## src/rtl/forwarding_scoreboard_if.sv

```systemverilog
// Decode-side bundle for the forwarding scoreboard: ID operands and pipeline
// control in, bypass selects and stall/occupancy status out.
interface forwarding_scoreboard_if #(
    parameter int ADDR_W = 5,
    parameter int STAGES = 3,
    parameter int CNT_W  = 16
);
    localparam int SEL_W = $clog2(STAGES + 1);

    logic              fwd_id_valid_in;
    logic [ADDR_W-1:0] fwd_id_rd_addr_in;
    logic              fwd_id_rd_wen_in;
    logic              fwd_id_is_load_in;
    logic [ADDR_W-1:0] fwd_id_ra_addr_in;
    logic [ADDR_W-1:0] fwd_id_rb_addr_in;
    logic              fwd_hold_in;
    logic              fwd_flush_in;
    logic [SEL_W-1:0]  fwd_ra_sel_out;
    logic [SEL_W-1:0]  fwd_rb_sel_out;
    logic              fwd_stall_out;
    logic [CNT_W-1:0]  fwd_stall_cnt_out;
    logic              fwd_busy_out;

    modport master (
        output fwd_id_valid_in, fwd_id_rd_addr_in, fwd_id_rd_wen_in, fwd_id_is_load_in,
               fwd_id_ra_addr_in, fwd_id_rb_addr_in, fwd_hold_in, fwd_flush_in,
        input  fwd_ra_sel_out, fwd_rb_sel_out, fwd_stall_out, fwd_stall_cnt_out, fwd_busy_out
    );

    modport slave (
        input  fwd_id_valid_in, fwd_id_rd_addr_in, fwd_id_rd_wen_in, fwd_id_is_load_in,
               fwd_id_ra_addr_in, fwd_id_rb_addr_in, fwd_hold_in, fwd_flush_in,
        output fwd_ra_sel_out, fwd_rb_sel_out, fwd_stall_out, fwd_stall_cnt_out, fwd_busy_out
    );
endinterface

```

## src/rtl/forwarding_scoreboard.sv

```systemverilog
// Tracks destinations of in-flight instructions (entry 0 = EX, last = WB), picks the
// youngest bypass source per ID operand and requests a stall on an unready load.
module forwarding_scoreboard #(
    parameter int ADDR_W     = 5,
    parameter int STAGES     = 3,
    parameter int LOAD_RDY   = 1,
    parameter int KILL_DEPTH = 1,
    parameter int CNT_W      = 16
) (
    input  logic                   clk_in,
    input  logic                   rst_in,
    forwarding_scoreboard_if.slave fwd
);
    localparam int SEL_W = $clog2(STAGES + 1);

    logic [STAGES-1:0] vld_q, vld_d;
    logic [STAGES-1:0] wen_q, wen_d;
    logic [STAGES-1:0] ld_q, ld_d;
    logic [ADDR_W-1:0] rd_q [STAGES];
    logic [ADDR_W-1:0] rd_d [STAGES];
    logic [CNT_W-1:0]  cnt_q;

    logic [SEL_W-1:0]  ra_sel, rb_sel;
    logic              ra_rdy, rb_rdy;
    logic              stall;

    // Scan oldest to youngest so the youngest matching producer is the one left standing.
    always_comb begin
        ra_sel = '0;
        rb_sel = '0;
        ra_rdy = 1'b1;
        rb_rdy = 1'b1;
        for (int k = STAGES - 1; k >= 0; k--) begin
            if (vld_q[k] && wen_q[k] && fwd.fwd_id_ra_addr_in != '0 &&
                rd_q[k] == fwd.fwd_id_ra_addr_in) begin
                ra_sel = SEL_W'(k + 1);
                ra_rdy = !ld_q[k] || (k >= LOAD_RDY);
            end
            if (vld_q[k] && wen_q[k] && fwd.fwd_id_rb_addr_in != '0 &&
                rd_q[k] == fwd.fwd_id_rb_addr_in) begin
                rb_sel = SEL_W'(k + 1);
                rb_rdy = !ld_q[k] || (k >= LOAD_RDY);
            end
        end
        stall = fwd.fwd_id_valid_in && (!ra_rdy || !rb_rdy);
    end

    always_comb begin
        vld_d = vld_q;
        wen_d = wen_q;
        ld_d  = ld_q;
        rd_d  = rd_q;
        if (!fwd.fwd_hold_in) begin
            for (int k = STAGES - 1; k > 0; k--) begin
                vld_d[k] = vld_q[k-1];
                wen_d[k] = wen_q[k-1];
                ld_d[k]  = ld_q[k-1];
                rd_d[k]  = rd_q[k-1];
            end
            // A stalled or flushed ID slot enters the pipe as a bubble.
            vld_d[0] = fwd.fwd_id_valid_in && !stall && !fwd.fwd_flush_in;
            wen_d[0] = fwd.fwd_id_rd_wen_in && (fwd.fwd_id_rd_addr_in != '0);
            ld_d[0]  = fwd.fwd_id_is_load_in;
            rd_d[0]  = fwd.fwd_id_rd_addr_in;
        end
        if (fwd.fwd_flush_in) begin
            for (int k = 0; k < KILL_DEPTH; k++) begin
                vld_d[k] = 1'b0;
            end
        end
    end

    always_ff @(posedge clk_in or posedge rst_in) begin
        if (rst_in) begin
            vld_q <= '0;
            cnt_q <= '0;
        end else begin
            vld_q <= vld_d;
            if (stall && !fwd.fwd_hold_in && cnt_q != '1) begin
                cnt_q <= cnt_q + CNT_W'(1);
            end
        end
    end

    // Payload fields are qualified by vld_q, so they need no reset.
    always_ff @(posedge clk_in) begin
        wen_q <= wen_d;
        ld_q  <= ld_d;
        rd_q  <= rd_d;
    end

    assign fwd.fwd_ra_sel_out    = ra_sel;
    assign fwd.fwd_rb_sel_out    = rb_sel;
    assign fwd.fwd_stall_out     = stall;
    assign fwd.fwd_stall_cnt_out = cnt_q;
    assign fwd.fwd_busy_out      = |vld_q;
endmodule

```

## src/flat_wrapper.sv

```systemverilog
// flat-port wrapper written by rule: the top's interface ports become plain ports
module forwarding_scoreboard_flat 
#(
    parameter int ADDR_W     = 5,
    parameter int STAGES     = 3,
    parameter int LOAD_RDY   = 1,
    parameter int KILL_DEPTH = 1,
    parameter int CNT_W      = 16
)
  (clk_in, rst_in, fwd_fwd_id_valid_in, fwd_fwd_id_rd_addr_in, fwd_fwd_id_rd_wen_in, fwd_fwd_id_is_load_in, fwd_fwd_id_ra_addr_in, fwd_fwd_id_rb_addr_in, fwd_fwd_hold_in, fwd_fwd_flush_in, fwd_fwd_ra_sel_out, fwd_fwd_rb_sel_out, fwd_fwd_stall_out, fwd_fwd_stall_cnt_out, fwd_fwd_busy_out);
  forwarding_scoreboard_if #(.ADDR_W(ADDR_W), .STAGES(STAGES), .CNT_W(CNT_W)) fwd_i ();
  input  logic clk_in;
  input  logic rst_in;
  input wire logic [$bits(fwd_i.fwd_id_valid_in)-1:0] fwd_fwd_id_valid_in;
  input wire logic [$bits(fwd_i.fwd_id_rd_addr_in)-1:0] fwd_fwd_id_rd_addr_in;
  input wire logic [$bits(fwd_i.fwd_id_rd_wen_in)-1:0] fwd_fwd_id_rd_wen_in;
  input wire logic [$bits(fwd_i.fwd_id_is_load_in)-1:0] fwd_fwd_id_is_load_in;
  input wire logic [$bits(fwd_i.fwd_id_ra_addr_in)-1:0] fwd_fwd_id_ra_addr_in;
  input wire logic [$bits(fwd_i.fwd_id_rb_addr_in)-1:0] fwd_fwd_id_rb_addr_in;
  input wire logic [$bits(fwd_i.fwd_hold_in)-1:0] fwd_fwd_hold_in;
  input wire logic [$bits(fwd_i.fwd_flush_in)-1:0] fwd_fwd_flush_in;
  output wire logic [$bits(fwd_i.fwd_ra_sel_out)-1:0] fwd_fwd_ra_sel_out;
  output wire logic [$bits(fwd_i.fwd_rb_sel_out)-1:0] fwd_fwd_rb_sel_out;
  output wire logic [$bits(fwd_i.fwd_stall_out)-1:0] fwd_fwd_stall_out;
  output wire logic [$bits(fwd_i.fwd_stall_cnt_out)-1:0] fwd_fwd_stall_cnt_out;
  output wire logic [$bits(fwd_i.fwd_busy_out)-1:0] fwd_fwd_busy_out;
  assign fwd_i.fwd_id_valid_in = fwd_fwd_id_valid_in;
  assign fwd_i.fwd_id_rd_addr_in = fwd_fwd_id_rd_addr_in;
  assign fwd_i.fwd_id_rd_wen_in = fwd_fwd_id_rd_wen_in;
  assign fwd_i.fwd_id_is_load_in = fwd_fwd_id_is_load_in;
  assign fwd_i.fwd_id_ra_addr_in = fwd_fwd_id_ra_addr_in;
  assign fwd_i.fwd_id_rb_addr_in = fwd_fwd_id_rb_addr_in;
  assign fwd_i.fwd_hold_in = fwd_fwd_hold_in;
  assign fwd_i.fwd_flush_in = fwd_fwd_flush_in;
  assign fwd_fwd_ra_sel_out = fwd_i.fwd_ra_sel_out;
  assign fwd_fwd_rb_sel_out = fwd_i.fwd_rb_sel_out;
  assign fwd_fwd_stall_out = fwd_i.fwd_stall_out;
  assign fwd_fwd_stall_cnt_out = fwd_i.fwd_stall_cnt_out;
  assign fwd_fwd_busy_out = fwd_i.fwd_busy_out;
  forwarding_scoreboard #(.ADDR_W(ADDR_W), .STAGES(STAGES), .LOAD_RDY(LOAD_RDY), .KILL_DEPTH(KILL_DEPTH), .CNT_W(CNT_W)) u_core (.clk_in(clk_in), .rst_in(rst_in), .fwd(fwd_i));
endmodule
```

## config.mk

```make
export PLATFORM = ihp-sg13g2
export DESIGN_NAME = forwarding_scoreboard_flat
export DESIGN_NICKNAME = d
export VERILOG_FILES = /design/src/rtl/forwarding_scoreboard_if.sv /design/src/rtl/forwarding_scoreboard.sv /design/src/flat_wrapper.sv
export SDC_FILE = /design/constraint.sdc
export NUM_CORES = 1
export LEC_CHECK = 0
export BUFFER_PORTS_ARGS = -buffer_cell sg13g2_buf_2
export CORE_UTILIZATION = 60
export CTS_CLUSTER_SIZE = 6
export DETAILED_ROUTE_END_ITERATION = 16
export HOLD_SLACK_MARGIN = 0.12
export PLACE_DENSITY = 0.87
export SYNTH_ARGS = -nofsm -noshare
export SYNTH_HDL_FRONTEND = slang
export SYNTH_SLANG_ARGS = --single-unit
```

## constraint.sdc

```tcl
create_clock -name clk_in -period 2.8 [get_ports clk_in]
set_input_delay 0.28 -clock clk_in [delete_from_list [all_inputs] [get_ports clk_in]]
set_output_delay 0.28 -clock clk_in [all_outputs]
set_load 0.01 [all_outputs]
```

# Yosys cells after proc, flatten, opt, wreduce, memory -nomap -nowiden
# Index checks and enable logic that the tools add are counted.
# Widths: inputs -> output; s select.
[classes]
add_sub_neg = 1
multipliers = 0
div_mod_pow = 0
order_cmp = 0
eq_ne = 8
shifts = 0
n_mux = 10
bitwise_logic = 0
reduce_logical = 32
[ops]
columns = ["op", "n"]
rows = [
  ["$eq 5x5->1", 6],
  ["$logic_and 1x1->1", 21],
  ["$add 16x1->16 const B", 1],
  ["$ne 16x16->1 const B", 1],
  ["$reduce_bool 5->1", 3],
  ["$mux 2", 6],
  ["$logic_not 1->1", 6],
  ["$mux 1", 4],
  ["$reduce_or 3->1", 1],
  ["$ne 2x1->1 const B", 1],
  ["$logic_or 1x1->1", 1],
]
[word_totals]
regBits = 38
latch_bits = 0
ramBits = 0
mem_bits_ro = 0
input_bits = 22
out_inout_bits = 22
wordCells = 59
n_memories = 0

# Depth between registers and ports, before layout
# Gate-level depths: netlist (run 1).
[logic_depth]
depth_word = 12
depth_mapped = 7
mapped_depth_nobuf = 5

# Worst setup path after synthesis (run 1)
# Ideal clock, no wire load.
[synth_timing]
kind = "input to register"
start = "input fwd_fwd_id_rb_addr_in[3]"
end = "register u_core.cnt_q[14] (netlist: u_core.fwd.fwd_stall_cnt_out[14])"
setup_time_ps = 122
arrival_time_ps = 1134
t_required_ps = 2678
setup_slack_ps = 1544
path_stages = 6
path_buffers = 1
path_cell_list = "or2_1 > a221oi_1 > a22oi_1 > buf_4 > nor4_2 > mux2_1"
[synth_via]
elab_chain_len = 9
word_cells_on_any_way = 10
cone_classes = "eq/ne (1); mux (1); reduce/logical (8)"
[synth_rtl]
columns = ["item", "line", "rtl"]
rows = [
  ["from (decl)", "flat_wrapper.sv:19", "input wire logic [$bits(fwd_i.fwd_id_rb_addr_in)-1:0] fwd_fwd_id_rb_addr_in;"],
  ["$reduce_bool 5->1", "forwarding_scoreboard.sv:39", "if (vld_q[k] && wen_q[k] && fwd.fwd_id_rb_addr_in != '0 &&"],
  ["$logic_and 1x1->1", "forwarding_scoreboard.sv:39", ""],
  ["$logic_and 1x1->1 *", "forwarding_scoreboard.sv:39", ""],
  ["$mux 1 *", "forwarding_scoreboard.sv:39", ""],
  ["$logic_not 1->1 *", "forwarding_scoreboard.sv:45", "stall = fwd.fwd_id_valid_in && (!ra_rdy || !rb_rdy);"],
  ["$logic_or 1x1->1 *", "forwarding_scoreboard.sv:45", ""],
  ["$logic_and 1x1->1 *", "forwarding_scoreboard.sv:45", ""],
  ["$logic_and 1x1->1 * (2 in a row)", "forwarding_scoreboard.sv:79", "if (stall && !fwd.fwd_hold_in && cnt_q != '1) begin"],
  ["to (signal assigned)", "forwarding_scoreboard.sv:80", "cnt_q <= cnt_q + CNT_W'(1);"],
  ["to (decl)", "forwarding_scoreboard.sv:21", "logic [CNT_W-1:0] cnt_q;"],
]
# Mark *: on every way between the ends. The rest lies on a longest branch, timed or not.
# A chain may end at the register's enable or synchronous reset.

# Worst setup path in the final report (run 1)
[layout_timing]
start = "register u_core.rd_q[13] (netlist name)"
end = "output fwd_fwd_stall_out"
[layout_via]
elab_chain_len = 6
word_cells_on_any_way = 10
cone_classes = "eq/ne (2); mux (2); reduce/logical (6)"
[layout_rtl]
columns = ["item", "line", "rtl"]
rows = [
  ["from (decl)", "forwarding_scoreboard.sv:19", "logic [ADDR_W-1:0] rd_q [STAGES];"],
  ["from (signal assigned)", "forwarding_scoreboard.sv:89", "rd_q <= rd_d;"],
  ["$eq 5x5->1 (on tied branches)", "forwarding_scoreboard.sv:35, forwarding_scoreboard.sv:40", ""],
  ["$logic_and 1x1->1 (on tied branches)", "forwarding_scoreboard.sv:34, forwarding_scoreboard.sv:39", ""],
  ["$mux 1 (on tied branches)", "forwarding_scoreboard.sv:34, forwarding_scoreboard.sv:39", ""],
  ["$logic_not 1->1", "forwarding_scoreboard.sv:45", ""],
  ["$logic_or 1x1->1 *", "forwarding_scoreboard.sv:45", ""],
  ["$logic_and 1x1->1 *", "forwarding_scoreboard.sv:45", ""],
  ["to (decl)", "flat_wrapper.sv:24", "output wire logic [$bits(fwd_i.fwd_stall_out)-1:0] fwd_fwd_stall_out;"],
]
# Marked as above.

==> results by stage, run 1 <==
Detailed routing:
- After detailed routing, the average wire length per cell comes to 24.70 um.
- The routed design has 6.866 mm of wire.
- The routed layout has 1,647 vias.
- The number of vias per cell after detailed routing is 5.924.
- The number of iterations in the first detailed-routing pass is 4.
- In the routed design, unresolved DRC markers number 0.
- The number of nets still failing antenna checks after routing is 0.
- The violation count after the first detailed-route iteration is 69.

Layout:
- The fill cell total of the finished layout is 297.
- The area taken by flip-flops and latches is 1862 um^2.
- The net count reported at finish is 300.
- The repair_antennas step left the layout with diodes totalling 0.
- The library cell used most frequently in the layout, excluding fill and tap cells, is buf_2.
- The area growth from synthesis to layout is 15.49%.
- The top cell types in the final layout, fill and taps aside, are buf_2 (43), dfrbpq_1 (38), xor2_1 (27).
- The fraction of layout cells with a size suffix above 1 is 0.2230.
- The multi-input logic area is 1858 um^2.

Pwr:
- The power per standard cell area is 254.5 nW/um^2.
- The static leakage is 138.8 nW.
- The peak supply drop is 1211 uV.

Clock tree:
- In this run the deepest clock path goes through 2 buffers.
- The number of clock buffers added by TritonCTS is 9.
- The clock slew seen by the registers of the worst setup and hold paths is 40 ps.
- The count of buffers added by post-CTS timing repair for setup is 0.
- After clock tree synthesis, the flow added hold-fix buffers numbering 0.
- Counting every sink on the clock net gives 38.
- The latest clock arrival within the worst-skew pair is 220 ps.
- The deepest level of the CTS H-tree is 3.
- The clock tree from TritonCTS is done.
- The buffer cell driving the clock tree root is buf_4.
- The total of cells resized after clock tree synthesis is 0.

Floorplan:
- In this run the core area contains 21 standard-cell rows.
- The initial utilization of the core area, before any placement, comes to 0.6165.
- The overall die area is 13,420 um^2.
- The area inside the core boundary is 6363 um^2.
- The design received a total of 0 well taps at floorplan.
- The floorplan die width is 115.9 um.
- During I/O placement, the number of pins put on the boundary was 44.
- The die is 115.9 um tall.

Placement:
- The final weighted congestion in routability-driven placement is 0.5106.
- Summed over all nets, the half-perimeter wirelength after detailed placement is 5.405 mm.
- During placement, the flow inserted port buffers numbering 43.

Timing:
- In the finished design, the share of the clock period the worst path needs comes to 0.6059.
- The post-route minimum period is 1697 ps.
- On the final layout, the worst hold slack is 209.5 ps.
- The maximum frequency from static timing analysis is 0.5894 GHz.
- The final clock skew is 2.815 ps.
- For the pin with the worst max-slew slack, the measured transition is 430.4 ps.
- Setup repair after global routing left no endpoint under its margin.
- In the final timing run, aggregate negative setup slack is 0 ps.
- The total count of hold-check failures in the final report is 0.
- The relative slew slack is 0.8283.
- The final max-slew violation count is 0.
- The total setup violations reported at the end of the flow is 0.
- The number of max-fanout violations in the final report is 0.

Yosys:
- In this run, synthesis produced a sequential element count of 38.
- The number of distinct library cell variants in the gate-level netlist after synthesis is 30.
- The synthesized instance count is 204.
- The synthesized area is 3923 um^2.
- Of the synthesized area, sequential elements account for 0.4746.
- The synthesized area per cell is 19.23 um^2.
- The predominant post-synthesis flop cell is dfrbpq_1.
- The count of warnings emitted by yosys is 1.

Global routing:
- The initial antenna violation count is 0.
- Global routing finished with a remaining overflow of 0.
- The number of global-route vias before repair is 1,745.
- Entering global routing, the biggest net connects 9 pins.
- The first global-routing pass estimated 11.35 mm of wire.
- The overall track demand over capacity in global routing is 0.07559.

Worst setup path:
- STA classifies the critical path endpoint as a primary output.
- The signal on the critical path passes through or2_1 > a221oi_1 > a22oi_1 > nor2_1 > buf_2.
- The data required time of the worst path is 2520 ps.
- The maximum fanout encountered on the critical timing path is 8.
- The worst register-to-register path begins at u_core.rd_q[13].
- The largest single stage delay on the critical path is 360 ps.
- The slowest stage of the critical path is the a22oi_1 cell.
- The buffering stage count on the worst path with inverters included is 1.
- The startpoint type of the worst setup path is a register.
- At the worst endpoint, the arrival time is 1420 ps.
- The setup slack of the most critical reg-to-reg path is 1110 ps.
- Among cell families on the critical path, the largest total delay comes from compound AO/OA/AOI/OAI gates.
- The worst setup path category is reg2out.
- The path depth of the worst reg2reg path is 6.
- The endpoint identified for the worst register-to-register timing path is u_core.fwd.fwd_stall_cnt_out[3].

Run:
- The number of maximum-capacitance violations is 0.

Hold path:
- The worst hold path was traced through 2 stages.
- In this run the most critical hold path is launched from fwd_fwd_flush_in.
- In this run the worst hold path is classified as in2reg.
- The worst hold path terminates at u_core.vld_q[0].

Outcome:
- The flow ran to the end, and the final reports show no timing, DRC or antenna violations.
cells by family after synthesis:
logic type | after synthesis | synth area share
compound gates | 15 | 0.04299
xor+xnor | 39 | 0.1443
buf+inv | 21 | 0.04996
flops | 38 | 0.4746
mux | 20 | 0.09251
other cells | 1 | 0.001850
simple gates | 70 | 0.1938
worst reg2reg max path, stage by stage, from the launching register on:
cell      delay [ps]
dfrbpq_1         230
or2_1            130
a221oi_1         260
a22oi_1          360
buf_1            240
nor4_1           210
xor2_1           140
per-stage QoR:
stage	cells	util	power [mW]	setup slack, ps	cell area (um^2)
2_1_floorplan	222	-	0.8805	1544	4053
3_3_place_gp	267	0.6898	0.9181	1091	4389
3_5_place_dp	267	0.6898	0.9232	995.0	4389
4_1_cts	278	0.7120	1.161	1102	4531
5_1_grt	278	0.7120	1.199	967.4	4531
6_report	278	0.7120	1.153	1103	4531
registers in the layout, indices dropped and copies added, names as in the netlist:
| name | count |
|---|---|
| u_core.fwd.fwd_stall_cnt_out | 16 |
| u_core.rd_q | 15 |
| u_core.vld_q | 3 |
| u_core.wen_q | 3 |
| u_core.ld_q | 1 |
synthesized netlist by cell type, types with 5 or more instances:
library cell	n	share of area
nor4_2	6	0.033
dfrbpq_1	38	0.47
o21ai_1	5	0.012
or2_1	6	0.014
nor4_1	12	0.033
xnor2_1	12	0.044
xor2_1	27	0.10
nor2b_1	5	0.012
inv_1	14	0.019
nand2_1	15	0.028
mux2_1	20	0.093
nand4_1	5	0.014
power breakdown:
part	internal [mW]	switching [mW]
Sequential	0.768	0.0330
Clock	0.120	0.117
Combinational	0.0636	0.0516
layout make-up:
cell class / instances / area share
inverter: 14 / 0.01682
sequential: 38 / 0.4109
timing repair buffer: 52 / 0.1005
tie: 19 / 0.03044
clock inverter: 2 / 0.002403
multi-input combinational: 144 / 0.4101
clock buffer: 9 / 0.02883
worst max path at each step:
stage / startpoint / endpoint / slack, ps / depth (start not counted)
2_1_floorplan: fwd_fwd_id_rb_addr_in[3] / u_core.fwd.fwd_stall_cnt_out[14] / 1540 / 6
3_3_place_gp: fwd_fwd_id_rb_addr_in[1] / u_core.fwd.fwd_stall_cnt_out[2] / 1090 / 7
3_5_place_dp: fwd_fwd_id_rb_addr_in[3] / u_core.fwd.fwd_stall_cnt_out[3] / 1000 / 7
4_1_cts: u_core.rd_q[13] / fwd_fwd_stall_out / 1100 / 5
5_1_grt: u_core.rd_q[13] / u_core.fwd.fwd_stall_cnt_out[3] / 970 / 6
6_report: u_core.rd_q[13] / fwd_fwd_stall_out / 1100 / 5
layer usage:
layer	wire (um)	part of all wire	GRT usage
Metal2	3616	0.53	0.1978
Metal3	2982	0.43	0.1131
Metal4	267	0.039	0.003161
Metal5	0	0	0
Power figures use the tool's default switching activity.
==> run 2: changes to the inputs <==
Settings changed: CORE_UTILIZATION 60 to 56, PLACE_DENSITY 0.87 to 0.82.
Clock period 2.8 ns to 1.6 ns, I/O delays scaled along.
==> results by stage, run 2 (same netlist as run 1, synthesis figures left out) <==
Floorplan:
- The overall die area is 14,090 um^2.
- The area inside the core boundary is 6592 um^2.
- The height of the die is 118.7 um.
- The flow inserted 0 tap cells.
- The total number of placement rows is 21.
- The initial core utilization is 0.5951.
- Pin placement for this block handled 44 I/O pins.
- Measured along the x axis, the die boundary spans 118.7 um.

Layout:
- The fraction of layout cells with a size suffix above 1 is 0.2265.
- The repair_antennas step left the layout with diodes totalling 0.
- The area growth from synthesis to final layout is 18.22%.
- The layout has 312 filler cells.
- The library cell used most frequently in the layout, excluding fill and tap cells, is buf_2.
- In the layout the commonest cells are buf_2 (46), dfrbpq_1 (38), xor2_1 (27).
- The net count of the finished layout is 309.
- The share of the core filled with cells in the final layout is 0.7036.
- Summing all multi-input logic gate instances after layout gives 1858 um^2.
- The flip-flop count of the largest register after layout is 16.
- The area taken by flip-flops and latches is 1862 um^2.

Global routing:
- The wire length of the first global-routing pass is 11.31 mm.
- In the global route stage, overall resource usage came out at 0.07189.
- The initial antenna violation count was 0.
- Entering global routing, the biggest net connects 9 pins.
- The number of global-route vias before repair was 1,856.
- After global routing the overflow that remains totals 0.

Clock tree:
- The clock slew seen by the registers of the worst setup and hold paths is 40 ps.
- The number of clock buffers added by TritonCTS is 9.
- The clock passes through at most 2 buffers.
- CTS placed an instance of buf_4 at the clock tree root.
- The total of cells resized after clock tree synthesis is 0.
- The deepest level of the CTS H-tree is 3.
- The clock tree from TritonCTS is done.
- The latest clock arrival within the worst-skew pair is 230 ps.
- The CTS sink count is 38.

Timing:
- The relative slew slack is 0.9035.
- Setup repair after global routing left no endpoint under its margin.
- Between clock sinks in the finished design, the worst skew comes to 6.742 ps.
- In the final timing run, aggregate negative setup slack is 0 ps.
- The final max-slew violation count came to 0.
- Dividing the final minimum period by the clock period gives 0.9237.
- The pin slew with the least headroom to its limit is 242.0 ps.
- Setup violations remaining at the end of the flow were counted as 0.
- Based on the critical path, the design can be clocked at up to 0.6767 GHz.
- The total count of hold-check failures in the final report is 0.
- The number of max-fanout violations in the final report is 0.
- The post-route minimum period is 1478 ps.

Worst setup path:
- The worst path arrival time is 1580 ps.
- The startpoint type of the worst setup path is a register.
- The element type at the critical path end is a register.
- The worst setup path category is reg2reg.
- In this run the worst path has a maximum fanout of 6.
- At the worst endpoint, the required time is 1700 ps.

Placement:
- The number of port buffers is 43.
- The congestion estimate from routability-driven global placement came to 0.4863.
- The wire-length estimate of the detail-placed layout is 5.322 mm.

Pwr:
- The peak supply drop is 2434 uV.
- Power spread over the standard cell area amounts to 437.4 nW/um^2.
- For this design the static power due to leakage is 147.5 nW.

Detailed routing:
- After detailed routing, the number of remaining DRC violations is 0.
- In the routed layout, each cell is associated on average with a via count of 5.808.
- The final wirelength is 7.007 mm.
- Once detail routing completed, the nets flagged for antenna violations numbered 0.
- In this run, the number of DRC markers left after iteration 0 of detailed routing was 115.
- The final routed wire length divided by cell count is 24.41 um.
- The number of iterations in the first detailed-routing pass is 4.
- The via count of the routed design is 1,667.

Outcome:
- The run finished with clean final reports.

Run:
- The number of maximum-capacitance violations is 0.

Hold path:
- The min-delay analysis places its worst path in the category in2reg.
[run 2: area by class of cell]
type | count | share of cell area
tie | 19 | 0.02973
clock inverter | 2 | 0.002347
inverter | 14 | 0.01643
sequential | 38 | 0.4014
multi-input combinational | 144 | 0.4006
clock buffer | 9 | 0.02817
timing repair buffer | 61 | 0.1213
[run 2: through the flow]
step                      hold WS, ps  std cells  cell area (um^2)  power [mW]  setup WS, ps
after floorplan                 241.1        222              4053       1.541         419.9
after global placement          280.5        271              4422       1.609         161.4
after detailed placement        280.5        271              4422       1.614         83.56
after CTS                       120.3        284              4589       2.033         132.0
after global routing            120.5        287              4638       2.110         40.67
final                           132.7        287              4638       2.029         122.1
[run 2: worst paths after layout]
| check | cells past startpoint | start | endpoint | slack, ps |
|---|---|---|---|---|
| min reg2reg | 1 | u_core.fwd.fwd_stall_cnt_out[13] | u_core.fwd.fwd_stall_cnt_out[13] | 290 |
| max in group asynchronous | 3 | rst_in | u_core.fwd.fwd_stall_cnt_out[6] | 1090 |
| max | 7 | u_core.rd_q[13] | u_core.fwd.fwd_stall_cnt_out[3] | 120 |
| min in group asynchronous | 2 | rst_in | u_core.fwd.fwd_stall_cnt_out[0] | 290 |
| min | 2 | fwd_fwd_id_is_load_in | u_core.ld_q[0] | 130 |
| max reg2reg | 7 | u_core.rd_q[13] | u_core.fwd.fwd_stall_cnt_out[3] | 120 |
[run 2: repair_timing]
item	CTS	global route
setup buffers	1	0
hold buffers	1	3
setup endpoints to repair	1	0
hold endpoints to repair	1	3
[run 2: where the power goes]
part / internal [mW] / switching [mW] / total [mW]
Sequential: 1.34 / 0.0575 / 1.40
Clock: 0.210 / 0.208 / 0.418
Combinational: 0.117 / 0.0917 / 0.209
Total: 1.67 / 0.358 / 2.03
[run 2: critical path, cell delays in order (launching register included)]
cell and delay (ps):
dfrbpq_1 240, or2_1 130, a221oi_1 210, a22oi_1 190, buf_2 150, buf_1 90
nor4_1 200, xor2_1 150
[run 2: metal layers]
layer   up-vias  global-route usage  routed length [um]
Metal5        -                   0                   0
Metal3       32              0.1161                3107
Metal4        0            0.001011                 142
Metal1      891                   -                   -
Metal2      744              0.1780                3757
==> run 3: changes to the inputs <==
Settings changed: CORE_UTILIZATION 56 to 40, PLACE_DENSITY 0.82 to default.
==> results by stage, run 3 (same netlist as run 1, synthesis figures left out) <==
Global routing:
- The fraction of Metal2 tracks used by global routing is 0.1423.
- For this run, global-route usage on Metal3 was measured as 0.08931.
- The initial antenna violation count came to 0.
- The global routing stage identified its most utilized layer as Metal2.
- The number of global-route vias before repair is 1,781.
- The first global-routing pass estimated 11.02 mm of wire.
- The pin count of the biggest net entering global routing is 9.
- The global-route track usage on Metal4 is 0.
- Across every metal layer, demand over resource in global routing totals 0.05640.
- The total overflow left after global routing is 0.

Worst setup path:
- The element type at the critical path end is a primary output.
- The largest incremental delay on the critical path is 240 ps.
- The data required time of the worst path is 1440 ps.
- The most critical setup path has its startpoint at u_core.rd_q[10].
- Data on the critical path arrives at its endpoint at 1320 ps.
- By startpoint and endpoint, the worst setup path is classified as reg2out.
- The slowest stage of the critical path is the a221oi_1 cell.
- The signal on the critical path passes through or2_1 > a221oi_1 > a22oi_1 > buf_4 > buf_2 > nor2_1 > buf_2.
- Of all nets on the critical path, the largest fanout is 8.
- The worst register-to-register path begins at u_core.rd_q[10].
- In this design, the critical path's most frequently occurring cell is buf_2.
- The startpoint type of the worst setup path is a register.

Layout:
- The register with the most flip-flops in the layout has 16 of them.
- Leaving out fill and tap cells, the most frequent cells in the layout are buf_2 (44), dfrbpq_1 (37), xor2_1 (27).
- The library cell used most frequently in the layout, excluding fill and tap cells, is buf_2.
- The share of the core filled with cells in the final layout is 0.5017.
- In the final layout, the share of cells above drive strength 1 is 0.2284.
- For this run, the post-layout net count is 311.
- The area growth from synthesis to layout is 18.92%.
- The repair_antennas step left the layout with diodes totalling 0.
- Fill cells in the final layout number 524.

Clock tree:
- The buffer cell driving the clock tree root is buf_4.
- The largest buffer count on any clock path is 2.
- Clock-pin slew was measured on the worst setup and hold paths at 40 ps.
- The H-tree was split into 3 levels.
- The latest clock arrival within the worst-skew pair is 220 ps.
- The CTS sink count is 38.
- TritonCTS built the clock tree.
- Buffers inserted during clock tree synthesis total 9.

Placement:
- The number of port buffers is 43.
- Routability-driven placement finished with a final weighted congestion of 0.4845.
- The estimated wirelength of the detail-placed design is 5.600 mm.

Hold path:
- The launch point of the worst hold path is fwd_fwd_id_rd_addr_in[4].
- The worst hold-check path type is in2reg.

Floorplan:
- The floorplan die width is 134.0 um.
- The floorplan has 25 rows.
- The floorplan step defined a die boundary enclosing 17,960 um^2.
- The design received a total of 0 well taps at floorplan.
- The height of the die is 134.0 um.
- 44 I/O pins were placed.
- The region available for standard cell placement spans 9299 um^2.
- The initial core utilization is 0.4219.

Detailed routing:
- After detailed routing, the number of remaining DRC violations is 0.
- The final routed wire length divided by cell count is 24.10 um.
- The count of nets left with antenna violations once routing finished came out at 0.
- The violation count after the first detailed-route iteration is 102.
- The final layout contains routed wiring with a total length of 6.966 mm.
- The number of vias per cell after detailed routing is 5.619.
- Before antenna repair, the detailed router went through 4 iterations.
- The final route contains 1,624 vias.

Timing:
- For the finished layout, the period the worst path requires is 1480 ps.
- Setup violations remaining at the end of the flow were counted as 0.
- The total count of hold-check failures in the final report came to 0.
- The worst hold slack is 133.8 ps.
- The number of max-fanout violations in the final report is 0.
- Headroom to the max-slew limit came out at 0.9065.
- The final max-slew violation count is 0.
- Dividing the final minimum period by the clock period gives 0.9247.
- The final clock skew is 4.094 ps.
- The pin slew with the least headroom to its limit is 234.4 ps.
- Timing would allow up to 0.6759 GHz.

Run:
- The tool flagged a number of max-cap violations equal to 0.

Pwr:
- The static leakage is 314.3 nW.
- Across the VDD grid, the largest voltage drop is 3683 uV.
- The power per standard cell area is 434.5 nW/um^2.

Outcome:
- The flow ran to the end, and the final reports show no timing, DRC or antenna violations.
==> run 3: cell count changes in the layout (fill, tap and decap cells not counted) <==
cell and change:
buf_2 -2, dfrbpq_2 +1, dfrbpq_1 -1, buf_1 +2, buf_4 +2
==> run 3: metal layers <==
metal	routed length (um)	share of wire	vias up
Metal4	56	0.0080	0
Metal1	-	-	895
Metal3	3092	0.44	16
Metal5	0	0	-
Metal2	3817	0.55	713
==> run 3: worst paths after layout <==
kind | end | cells after the start | slack, ps
worst min-delay path | u_core.rd_q[14] | 2 | 130
worst min register to register | u_core.fwd.fwd_stall_cnt_out[13] | 1 | 290
worst max register to register | u_core.fwd.fwd_stall_cnt_out[12] | 7 | 250
max in group asynchronous | u_core.fwd.fwd_stall_cnt_out[6] | 3 | 1090
worst max-delay path | fwd_fwd_stall_out | 7 | 120
min in group asynchronous | u_core.fwd.fwd_stall_cnt_out[12] | 2 | 210
==> run 3: report_power, final <==
part	switching [mW]	internal [mW]	total, mW
Combinational	0.0902	0.117	0.208
Sequential	0.0535	1.35	1.40
Clock	0.211	0.210	0.421
==> run 3: repair_timing <==
item | in CTS | in global routing
hold endpoints to repair | 2 | 2
setup endpoints to repair | 1 | 1
pin swaps | 0 | 2
gates resized for setup | 1 | 3
hold buffers | 2 | 2
setup buffers | 0 | 4
==> run 3: critical path, delay by kind of cell, from the launching register on <==
kind | cells | cell delay [ps]
buffers and inverters | 3 | 340
DFF | 1 | 220
AOI/OAI and AO/OA | 2 | 340
and+or+nand+nor | 2 | 200
==> run 3: layout make-up <==
class | instances | area [um^2] | share of cell area
Sequential cell | 38 | 1863 | 0.3995
Clock inverter | 2 | 10.89 | 0.002334
Timing Repair Buffer | 63 | 587.9 | 0.1260
Inverter | 14 | 76.20 | 0.01634
Clock buffer | 9 | 130.6 | 0.02800
Tie cell | 19 | 137.9 | 0.02956
Multi-Input combinational cell | 144 | 1858 | 0.3983
==> run 3: through the flow <==
stage	setup slack, ps	instance area, um^2	cells	TNS [ps]	total power, mW
after floorplan	419.9	4053	222	0	1.541
after global placement	149.2	4418	270	0	1.612
after detailed placement	136.6	4418	270	0	1.613
after CTS	26.55	4594	283	0	2.043
after global routing	-3.704	4665	289	-3.704	2.114
final	120.5	4665	289	0	2.027
